==> src/rtl/serial_frame_tx.sv <==
// Framed serial transmitter: start bit, WIDTH data bits LSB first, optional even
// parity, stop bit. The line idles high and sdo comes straight from a flop.
module serial_frame_tx #(
    parameter int WIDTH        = 8,
    parameter int CLKS_PER_BIT = 4,
    parameter int PARITY_EN    = 1
) (
    input  logic             clk,
    input  logic             rst,
    input  logic             in_valid,
    output logic             in_ready,
    input  logic [WIDTH-1:0] din,
    output logic             sdo,
    output logic             busy,
    output logic             done
);

    localparam int CW = (CLKS_PER_BIT > 1) ? $clog2(CLKS_PER_BIT) : 1;
    localparam int BW = (WIDTH > 1) ? $clog2(WIDTH) : 1;
    localparam logic [CW-1:0] CYC_LAST = CW'(CLKS_PER_BIT - 1);
    localparam logic [BW-1:0] BIT_LAST = BW'(WIDTH - 1);

    typedef enum logic [2:0] {IDLE, START, DATA, PARITY, STOP} state_t;

    state_t            state_q, state_d;
    logic [CW-1:0]     cyc_q, cyc_d;
    logic [BW-1:0]     bit_q, bit_d;
    logic [WIDTH-1:0]  sh_q, sh_d;
    logic              par_q, par_d;
    logic              sdo_q, sdo_d;
    logic              done_q, done_d;
    logic              bit_end;

    always_ff @(posedge clk or negedge rst) begin
        if (!rst) begin
            state_q <= IDLE;
            cyc_q   <= '0;
            bit_q   <= '0;
            sh_q    <= '0;
            par_q   <= 1'b0;
            sdo_q   <= 1'b1;
            done_q  <= 1'b0;
        end else begin
            state_q <= state_d;
            cyc_q   <= cyc_d;
            bit_q   <= bit_d;
            sh_q    <= sh_d;
            par_q   <= par_d;
            sdo_q   <= sdo_d;
            done_q  <= done_d;
        end
    end

    always_comb begin
        state_d = state_q;
        cyc_d   = cyc_q;
        bit_d   = bit_q;
        sh_d    = sh_q;
        par_d   = par_q;
        done_d  = 1'b0;
        bit_end = (cyc_q == CYC_LAST);

        if (state_q != IDLE)
            cyc_d = bit_end ? '0 : cyc_q + 1'b1;

        case (state_q)
            IDLE: begin
                if (in_valid) begin
                    state_d = START;
                    sh_d    = din;
                    par_d   = ^din;
                    cyc_d   = '0;
                    bit_d   = '0;
                end
            end
            START: begin
                if (bit_end) state_d = DATA;
            end
            DATA: begin
                if (bit_end) begin
                    if (bit_q == BIT_LAST) begin
                        state_d = (PARITY_EN != 0) ? PARITY : STOP;
                    end else begin
                        bit_d = bit_q + 1'b1;
                        sh_d  = sh_q >> 1;
                    end
                end
            end
            PARITY: begin
                if (bit_end) state_d = STOP;
            end
            STOP: begin
                if (bit_end) begin
                    state_d = IDLE;
                    done_d  = 1'b1;
                end
            end
            default: state_d = IDLE;
        endcase

        // Line level is decoded from the upcoming state so sdo lines up with it.
        case (state_d)
            START:   sdo_d = 1'b0;
            DATA:    sdo_d = sh_d[0];
            PARITY:  sdo_d = par_d;
            default: sdo_d = 1'b1;
        endcase
    end

    always_comb begin
        in_ready = (state_q == IDLE);
        busy     = (state_q != IDLE);
        sdo      = sdo_q;
        done     = done_q;
    end

endmodule
==> config.mk <==
export PLATFORM = asap7
export DESIGN_NAME = serial_frame_tx
export DESIGN_NICKNAME = d
export VERILOG_FILES = /design/src/rtl/serial_frame_tx.sv
export SDC_FILE = /design/constraint.sdc
export NUM_CORES = 1
export LEC_CHECK = 0
export ABC_CLOCK_PERIOD_IN_PS = 170
export BUFFER_PORTS_ARGS = -buffer_cell BUFx2_ASAP7_75t_R
export CELL_PAD_IN_SITES_DETAIL_PLACEMENT = 0
export CELL_PAD_IN_SITES_GLOBAL_PLACEMENT = 1
export CORE_UTILIZATION = 44
export CORNER = BC
export CTS_BUF_LIST = BUFx8_ASAP7_75t_R
export CTS_CLUSTER_SIZE = 12
export DETAILED_ROUTE_END_ITERATION = 7
export PLACE_DENSITY = 0.91
export SLEW_MARGIN = 20
export SYNTH_ARGS = -nofsm -noshare
export SYNTH_HDL_FRONTEND = slang
export SYNTH_SLANG_ARGS = --single-unit
export TNS_END_PERCENT = 10
==> constraint.sdc <==
# times in ps, capacitances in fF
create_clock -name clk -period 170 [get_ports clk]
set_clock_uncertainty 15 [all_clocks]
set_input_delay 8.5 -clock clk [delete_from_list [all_inputs] [get_ports clk]]
set_output_delay 8.5 -clock clk [all_outputs]
set_load 2 [all_outputs]
# Word level (Yosys, flattened, before mapping)
# Cells that the tools add are included.
# classes
add_sub_neg,2
eq_ne,12
mux,24
reduce_logical,5
# op_table
operator,count
3-bit two-way mux,9
8-bit two-way mux,3
8-bit case mux with 2 select lines,1
3-bit case mux with 5 select lines,1
"3-bit by 2-bit == test with 1-bit output, second input constant",4
2-bit two-way mux,4
8-bit XOR reduction,1
"3-bit by 1-bit == test with 1-bit output, second input constant",2
"3-bit == test, second input constant",2
"2-bit != test, second input constant",3
3-bit case mux with 2 select lines,1
1-bit two-way mux,4
4-bit AND reduction,1
"3-bit by 1-bit adder with 3-bit output, second input constant",1
3-bit zero test,1
1-bit case mux with 3 select lines,1
3-bit nonzero test,1
"2-bit by 1-bit adder with 2-bit output, second input constant",1
"2-bit == test, second input constant",1
2-bit nonzero test,1
# totals
regBits,19

# Logic depth before layout (Yosys ltp)
# Gate-level depths: netlist of the first run.
# logic_depth
word_depth,6
depth_mapped,7
mapped_depth_nobuf,5

# Worst setup path before layout of the first run
# No wires, ideal clock.
# synth_timing
path_kind,register to register
start,reg bit_q[1]
end,reg sdo_q (netlist: sdo)
setup_time_ps,15.0
t_arrival_ps,158.6
t_required_ps,140.0
slack_ps,-18.6
stages_incl_launch_ff,6
n_path_buf,0
cell_sequence,DFFASRHQNx1 > OR3x1 > AND5x2 > AOI22x1 > OA211x2 > OAI21x1
# synth_between
elab_chain_cells,6
word_cells_on_any_way,11
classes_between,eq/ne (4); mux (7)
# synth_lines
element,line,source
start: declaration,27,"logic [BW-1:0] bit_q, bit_d;"
start signal: assignment,46,bit_q <= bit_d;
3-bit == test (*),81,if (bit_q == BIT_LAST) begin
3-bit two-way mux,81,
3-bit two-way mux,80,if (bit_end) begin
3-bit case mux with 5 select lines,66,case (state_q)
3-bit by 2-bit == test with 1-bit output / 3-bit by 1-bit == test with 1-bit output (equally long branches),102,case (state_d)
1-bit case mux with 3 select lines (*),102,
via sdo_d,30,"logic sdo_q, sdo_d;"
end signal: assignment,49,sdo_q <= sdo_d;
end: declaration,30,
# The timed path passes the listed nets; every way through them passes the cells marked *. The select of a mux whose other input is x is not followed.
# A chain may end at the register's enable or synchronous reset.

# Worst setup path in the final report of the first run
# layout_timing
start,reg state_q[1]
end,reg sdo_q (netlist: sdo)
# layout_between
elab_chain_cells,5
word_cells_on_any_way,18
classes_between,eq/ne (7); mux (10); reduce/logical (1)
# layout_lines
element,line,source
start: declaration,25,"state_t state_q, state_d;"
start signal: assignment,44,state_q <= state_d;
3-bit two-way mux,81,
3-bit two-way mux,80,
3-bit case mux with 5 select lines,66,
3-bit by 2-bit == test with 1-bit output / 3-bit by 1-bit == test with 1-bit output (equally long branches),102,
1-bit case mux with 3 select lines (*),102,
via sdo_d,30,
# The timed path passes the listed nets; every way through them passes the cells marked *.

==> results of run 1 <==
[final cells by class]
| cell class | count | area [µm²] | share of cell area [%] |
|---|---|---|---|
| Clock buffer | 3 | 0.525 | 2.34 |
| Clock inverter | 1 | 0.0583 | 0.260 |
| Inverter | 15 | 0.744 | 3.31 |
| Multi-Input combinational cell | 62 | 7.28 | 32.4 |
| Sequential cell | 19 | 7.20 | 32.1 |
| Tap cell | 44 | 1.28 | 5.71 |
| Tie cell | 19 | 0.831 | 3.70 |
| Timing Repair Buffer | 57 | 4.53 | 20.2 |
[metal layers]
metal,vias up,wire [µm],GRT usage (%)
M5,0,19,3.50
M1,479,-,-
M2,679,104,13.0
M3,66,156,12.9
M4,17,16,1.07
M6,0,0,0
M7,-,0,0
[where the power goes]
group | internal, W | switching, W | leakage [nW] | total, W
Combinational | 0.000298 | 0.000252 | 9.10 | 0.000550
Clock | 0.0000819 | 0.0000567 | 0.489 | 0.000139
Sequential | 0.000258 | 0.0000502 | 2.13 | 0.000308
Total | 0.000638 | 0.000359 | 11.7 | 0.000997
[placed cells by master (no fill, tap or decap)]
cell	count
BUFx2	35
BUFx3	21
DFFASRHQNx1	19
TIEHIx1	19
INVx1	12
AND3x1	10
XNOR2x2	6
AO221x1	6
NOR2x1	5
OA21x2	5
OAI21x1	4
INVx2	3
OR3x1	3
AO21x1	3
BUFx8	3
OR2x2	2
AND2x2	2
NAND2x1	2
AND3x2	1
AND4x2	1
NOR3x2	1
AND5x1	1
AO32x1	1
INVx5	1
OR5x1	1
NAND2x2	1
AND5x2	1
AOI22x1	1
XOR2x2	1
OA211x2	1
NAND3x1	1
AND4x1	1
AOI21x1	1
BUFx6f	1
[sequential cells by signal, summed over array words and instances, names as in the netlist]
register	flops
bit_q	3
cyc_q	2
done	1
par_q	1
sdo	1
sh_q	8
state_q	3
[repair_timing]
action                                 CTS  global route
pin swaps                                0             3
resized for setup                        2             0
hold buffers                            21             0
setup buffers                            3             0
endpoints found under the hold margin   30             0
setup endpoints to repair               16            16
[cells by family after synthesis]
logic type	Yosys count	synth area share, %
simple gates	33	21.9
buf+inv	23	10.1
compound gates	22	16.2
flops	19	44.6
xor+xnor	7	6.96
other cells	1	0.271
[metrics by stage]
stage | power [W] | cells
4_1_cts | 0.000994 | 220
5_1_grt | 0.00103 | 220
2_1_floorplan | 0.000720 | 123
3_5_place_dp | 0.000822 | 192
3_3_place_gp | 0.000811 | 192
6_report | 0.000997 | 220
[worst max-delay path by stage]
stage          startpoint  end  slack (ps)  cells past startpoint
5_1_grt        state_q[1]  sdo         -19                      6
4_1_cts          bit_q[2]  sdo         -14                      6
3_5_place_dp   state_q[1]  sdo         -15                      6
2_1_floorplan  state_q[0]  sdo         -18                      5
6_report       state_q[1]  sdo         -16                      6
3_3_place_gp     bit_q[0]  sdo         -13                      6
[critical path, stage by stage (launching register included)]
cell         delay (ps)
DFFASRHQNx1          53
BUFx3                21
OR5x1                34
BUFx6f               19
NAND2x2              11
OA211x2              21
OAI21x1               7
==> flow_summary.yaml, run 1 <==
status:
  status: "finished, violations left"
  failed_checks: "negative hold slack, negative setup slack"
yosys:
  seq_area_frac_synth_pct: 44.6
  synthCells: 105
  synthTopCellsByArea: "DFFASRHQNx1, AND3x1, XNOR2x2"
  synth-main-ff-cell: "DFFASRHQNx1"
  synth_top_area_cell: "DFFASRHQNx1"
  syn_area_um2: 16.1
  netlist_top_cells_count: "DFFASRHQNx1, INVx1, AND3x1, AO221x1, XNOR2x2"
  syn_avg_cell_area_um2: 0.154
  yosys.area.top_type_share_pct: 44.6
  yosys_warnings: 1
  ys_types: 32
  async_reset_ff_share_pct: 100
  ys_seq_elements: 19
  yosysMostFrequentCell: "DFFASRHQNx1"
clock_tree:
  numClockSinks: 19
  clkTransAtPathRegs_ps: 12
  cts_tree: "done"
  clk_path_buf_depth: 2
  cts_buffers: 3
  cts_max_level: 1
  cts_root_buf: "BUFx8"
  clk_latency_ps: 34
global_routing:
  grt_pass1_vias: 1229
  overflow: 0
  grt_max_degree: 20
  grt_use_total_pct: 6.23
  grt_pass1_wl_um: 519
die:
  ioPinCount: 15
  initial_core_util_pct: 45.3
  die_h_um: 8.06
  dieWidth_um: 8.06
  fp.dieArea_um2: 64.9
  fp.coreArea_um2: 35.6
  rows: 22
placement:
  placed_cell_area_um2: 20.0
  io_buffers: 14
  place_ws_ps: -15.0
  post-dp-hpwl_um: 219
  place_congestion: 0.501
route:
  drt_iter0_markers: 33
  firstDrtPassIters: 2
  wirelength_um: 297
  via_per_inst: 5.64
  avgRoutedWirePerCell_um: 1.35
  antenna_left: 0
  drc: 0
  vias: 1241
worst_setup_path:
  startpoint_type: "flop"
  worstRegToRegCells: 6
  criticalPathCategory: "reg -> reg"
  crit_arrival_ps: 201
  cp_data_required_time_ps: 185
  reg2reg_to: "sdo"
  rrSetupSlack_ps: -16
  end_kind: "flop"
  crit_fanout: 10
  reg2reg_from: "state_q[1]"
sta:
  fin_crit_sh_pct: 109
  setup_viol: 16
  rsz0062_at_grt: "yes"
  hold_violations: 3
  max_freq_mhz: 5380
  holdWs_ps: -1.05
  fin_ws_ps: -15.9
  tns_ps: -166
  tightest_slew_ps: 62.2
  slew_headroom_pct: 80.6
  period_needed_ps: 186
  final_max_slew_viol_count: 0
min_path:
  hold_path_class: "in -> async"
final_layout:
  syn2layout_area_growth_pct: 39.1
  n_antenna_cell: 0
  n_fill_cell: 180
  fin_area_um2: 22.5
  finalCoreUtilization_pct: 63.1
  nNetsFinal: 188
  drive_gt1_share_pct: 48.9
power:
  irDropWorstVdd_mv: 11.2
  p_per_area_mw_per_mm2: 44400
  leakagePower_nw: 11.7
run:
  cap_viol_max_count: 0
No activity file was read; power rests on OpenSTA's default activity.
==> inputs of run 2 (changes only) <==
- SKIP_CTS_REPAIR_TIMING: unset -> 1
==> flow_summary.yaml, run 2 (synthesis gave the netlist of run 1 again) <==
die:
  initial_core_util_pct: 45.3
  rows: 22
  fp.dieArea_um2: 64.9
  die_h_um: 8.06
  ioPinCount: 15
  dieWidth_um: 8.06
  fp.coreArea_um2: 35.6
final_layout:
  regMostFlops: "sh_q"
  multi_input_area_um2: 7.28
  largest_reg_flops: 8
  final_common_cell: "BUFx2"
  n_fill_cell: 184
  final_cell_mix: "BUFx2, BUFx3, DFFASRHQNx1, TIEHIx1, INVx1"
  n_antenna_cell: 0
  top_regs: "sh_q (8), bit_q (3), state_q (3)"
  finalCoreUtilization_pct: 63.1
  syn2layout_area_growth_pct: 39.1
  nNetsFinal: 188
  seq_area_um2: 7.20
  drive_gt1_share_pct: 48.9
status:
  status: "finished, violations left"
  failed_checks: "negative hold slack, negative setup slack"
clock_tree:
  clkTransAtPathRegs_ps: 12
  cts_buffers: 3
  cts_tree: "done"
  clk_latency_ps: 34
  cts_root_buf: "BUFx8"
  clk_path_buf_depth: 2
  cts_max_level: 1
  numClockSinks: 19
sta:
  setup_viol: 16
  holdWs_ps: -1.28
  fin_crit_sh_pct: 109
  slew_headroom_pct: 80.4
  tns_ps: -157
  hold_violations: 3
  rsz0062_at_grt: "yes"
  fin_ws_ps: -15.2
  max_freq_mhz: 5400
  period_needed_ps: 185
  final_max_slew_viol_count: 0
  tightest_slew_ps: 62.6
power:
  switching_share_pct: 36.1
  power_frac_seq_pct: 31.1
  p_sw_w: 0.000359
  clock_power_share_pct: 13.9
  p_total_w: 0.000994
  irDropWorstVdd_mv: 10.7
  leakagePower_nw: 11.8
  p_per_area_mw_per_mm2: 44300
  p_int_w: 0.000635
  p_comb_share_pct: 54.9
worst_setup_path:
  path_delay_family: "simple AND/OR/NAND/NOR gates"
  crit_path_max_incr_delay_ps: 47
  cpMaxStageDelayCell: "DFFASRHQNx1"
  worstPathCellList: "OR2x2, OR5x1, BUFx6f, NAND2x2, OA211x2, OAI21x1"
  cp_data_required_time_ps: 185
  criticalPathCategory: "reg -> reg"
  crit_fanout: 10
  critPathBufInv: 1
  end_kind: "flop"
  crit_arrival_ps: 200
  startpoint_type: "flop"
run:
  cap_viol_max_count: 0
placement:
  io_buffers: 14
  place_ws_ps: -15.0
  place_congestion: 0.501
  post-dp-hpwl_um: 219
global_routing:
  overflow: 0
  m4_usage_pct: 1.07
  grt_pass1_wl_um: 456
  use_m2_pct: 11.1
  top_usage_layer: "M3"
  use_m3_pct: 11.4
  grt_max_degree: 20
  grt_use_total_pct: 5.54
  grt_pass1_vias: 1089
min_path:
  hold_path_class: "in -> async"
route:
  drt_iter0_markers: 35
  firstDrtPassIters: 2
  avgRoutedWirePerCell_um: 1.36
  wirelength_um: 300
  via_per_inst: 5.70
  drc: 0
  vias: 1253
  antenna_left: 0
[run 2: cell counts in the layout (fill, tap and decap cells not counted)]
Identical to the previous run, type by type.
[run 2: power groups by stage]
stage	combinational [W]	clock [W]	sequential [W]
floorplan	0.000411	0	0.000310
global placement	0.000500	0	0.000311
detailed placement	0.000509	0	0.000314
CTS	0.000511	0.000140	0.000310
global route	0.000566	0.000144	0.000314
finish	0.000546	0.000139	0.000309
[run 2: cell type report]
class                           instances  area share [%]
Clock buffer                            3            2.34
Clock inverter                          1           0.260
Inverter                               15            3.31
Multi-Input combinational cell         62            32.4
Sequential cell                        19            32.1
Tap cell                               44            5.71
Tie cell                               19            3.70
Timing Repair Buffer                   57            20.2
[run 2: worst paths after layout]
| kind | start | endpoint | slack, ps | cells past startpoint |
|---|---|---|---|---|
| setup reg to reg | cyc_q[1] | sdo | -15 | 6 |
| min in group clk | din[7] | sh_q[7] | 1 | 4 |
| hold reg to reg | sh_q[0] | sh_q[0] | 24 | 1 |
| hold / removal | rst | sh_q[3] | -1 | 4 |
| setup / recovery | cyc_q[1] | sdo | -15 | 6 |
| max in group asynchronous | rst | sdo | 108 | 4 |
[run 2: through the flow]
| stage | instances | cell area [µm²] |
|---|---|---|
| 4_1_cts | 196 | 20.6 |
| 3_3_place_gp | 192 | 20.0 |
| 2_1_floorplan | 123 | 16.9 |
| 6_report | 220 | 22.5 |
| 3_5_place_dp | 192 | 20.0 |
| 5_1_grt | 220 | 22.5 |
[run 2: per-layer routing]
metal  routed length [µm]  part of all wire, %
M7                      0                    0
M3                    155                   52
M4                     19                  6.3
M2                    103                   34
M6                      0                    0
M5                     21                  7.0
[run 2: worst reg2reg max path, delay by kind of cell (launching register included)]
| kind | cells | stage delay [ps] |
|---|---|---|
| buffers and inverters | 1 | 19 |
| AND/OR/NAND/NOR | 3 | 72 |
| flip-flops | 1 | 47 |
| AO/OA/AOI/OAI | 2 | 28 |
==> inputs of run 3 (changes only) <==
- ABC_CLOCK_PERIOD_IN_PS: 170 -> 210
- CORE_UTILIZATION: 44 -> 48
- PLACE_DENSITY: 0.91 -> 0.94
- clock period: 170 -> 210 ps (I/O delays scaled with it)
==> flow_summary.yaml, run 3 (synthesis gave the netlist of run 1 again) <==
final_layout:
  final_common_cell: "BUFx2"
  fin_cells: 200
  seq_area_um2: 7.20
  n_fill_cell: 164
  fin_area_um2: 20.7
  regMostFlops: "sh_q"
  n_antenna_cell: 0
  top_regs: "sh_q (8), bit_q (3), state_q (3)"
  final_cell_mix: "BUFx2, DFFASRHQNx1, TIEHIx1"
  nNetsFinal: 170
  multi_input_area_um2: 7.28
  drive_gt1_share_pct: 41.8
  syn2layout_area_growth_pct: 28.5
  largest_reg_flops: 8
die:
  ioPinCount: 15
  rows: 21
  initial_core_util_pct: 49.7
  fp.coreArea_um2: 32.5
  dieWidth_um: 7.80
  die_h_um: 7.80
  fp.dieArea_um2: 60.8
worst_setup_path:
  reg2reg_to: "sdo"
  worstRegToRegCells: 5
  crit_path_max_incr_delay_ps: 55
  cp_data_required_time_ps: 224
  startpoint_type: "flop"
  crit_arrival_ps: 215
  cp-startpoint: "cyc_q[1]"
  end_kind: "flop"
  reg2reg_from: "cyc_q[1]"
  cpMaxStageDelayCell: "OR5x2"
  criticalPathCategory: "reg -> reg"
  rrSetupSlack_ps: 9
  crit_fanout: 10
  worstPathCellList: "OR2x2, OR5x2, NAND2x2, OA211x2, OAI21x1"
sta:
  rsz0062_at_grt: "no"
  fin_ws_ps: 8.80
  fin_crit_sh_pct: 95.8
  hold_violations: 0
  tightest_slew_ps: 61.6
  tns_ps: 0
  slew_headroom_pct: 80.8
  period_needed_ps: 201
  max_freq_mhz: 4970
  setup_viol: 0
  final_max_slew_viol_count: 0
run:
  cap_viol_max_count: 0
route:
  vias: 1138
  drc: 0
  antenna_left: 0
  firstDrtPassIters: 2
  via_per_inst: 5.69
  avgRoutedWirePerCell_um: 1.36
  drt_iter0_markers: 45
  wirelength_um: 272
power:
  p_total_w: 0.000721
  leakagePower_nw: 9.93
  p_per_area_mw_per_mm2: 34800
  irDropWorstVdd_mv: 20.1
clock_tree:
  cts_max_level: 1
  cts_root_buf: "BUFx8"
  clkTransAtPathRegs_ps: 11
  clk_latency_ps: 34
  cts_tree: "done"
  clk_path_buf_depth: 2
  numClockSinks: 19
  cts_buffers: 3
global_routing:
  grt_max_degree: 20
  overflow: 0
  grt_pass1_wl_um: 429
  grt_use_total_pct: 5.54
  grt_pass1_vias: 988
placement:
  placed_cell_area_um2: 18.6
  io_buffers: 14
  place_ws_ps: 3.22
  placed_cells: 175
  place_congestion: 0.457
  post-dp-hpwl_um: 196
status:
  status: "finished clean"
min_path:
  hold_path_class: "in -> async"
## run 3: cell count changes in the layout (fill, tap and decap cells not counted), sizes merged
cell,before,now
BUF,60,42
## run 3: worst max-delay path by stage
stage                to  slack [ps]  depth (start not counted)
finish              sdo           9                          5
global placement    sdo           7                          5
CTS                 sdo           2                          5
detailed placement  sdo           3                          5
global route        sdo           4                          5
floorplan           sdo          21                          5
## run 3: routing by layer
layer	track usage [%]	vias up	routed length (µm)
M1	-	443	-
M3	12.0	62	149
M7	0	-	0
M6	0	0	0
M2	12.2	618	92
M5	0.945	0	7
M4	1.75	15	23
## run 3: power breakdown
| group | internal [W] | switching [W] |
|---|---|---|
| Clock | 0.0000659 | 0.0000435 |
| Sequential | 0.000209 | 0.0000425 |
| Combinational | 0.000177 | 0.000184 |
## run 3: stage by stage
stage / hold slack [ps] / util [%]
after floorplan: -30.3 / -
after global placement: 4.62 / 57.4
after detailed placement: 4.61 / 57.4
after CTS: -29.8 / 59.1
after global routing: 3.78 / 63.9
final: 3.16 / 63.9
## run 3: cell type report
class	count	area share, %
clock inverter	1	0.211
tap	42	5.91
inverter	15	3.52
tie	19	4.01
timing repair buffer	39	14.0
clock buffer	3	2.53
sequential	19	34.7
multi-input combinational	62	35.1
## run 3: critical path: cells and delay by family (launching register included)
kind,cells,cell delay [ps]
AO/OA/AOI/OAI,2,29
flip-flops,1,52
AND/OR/NAND/NOR,3,98
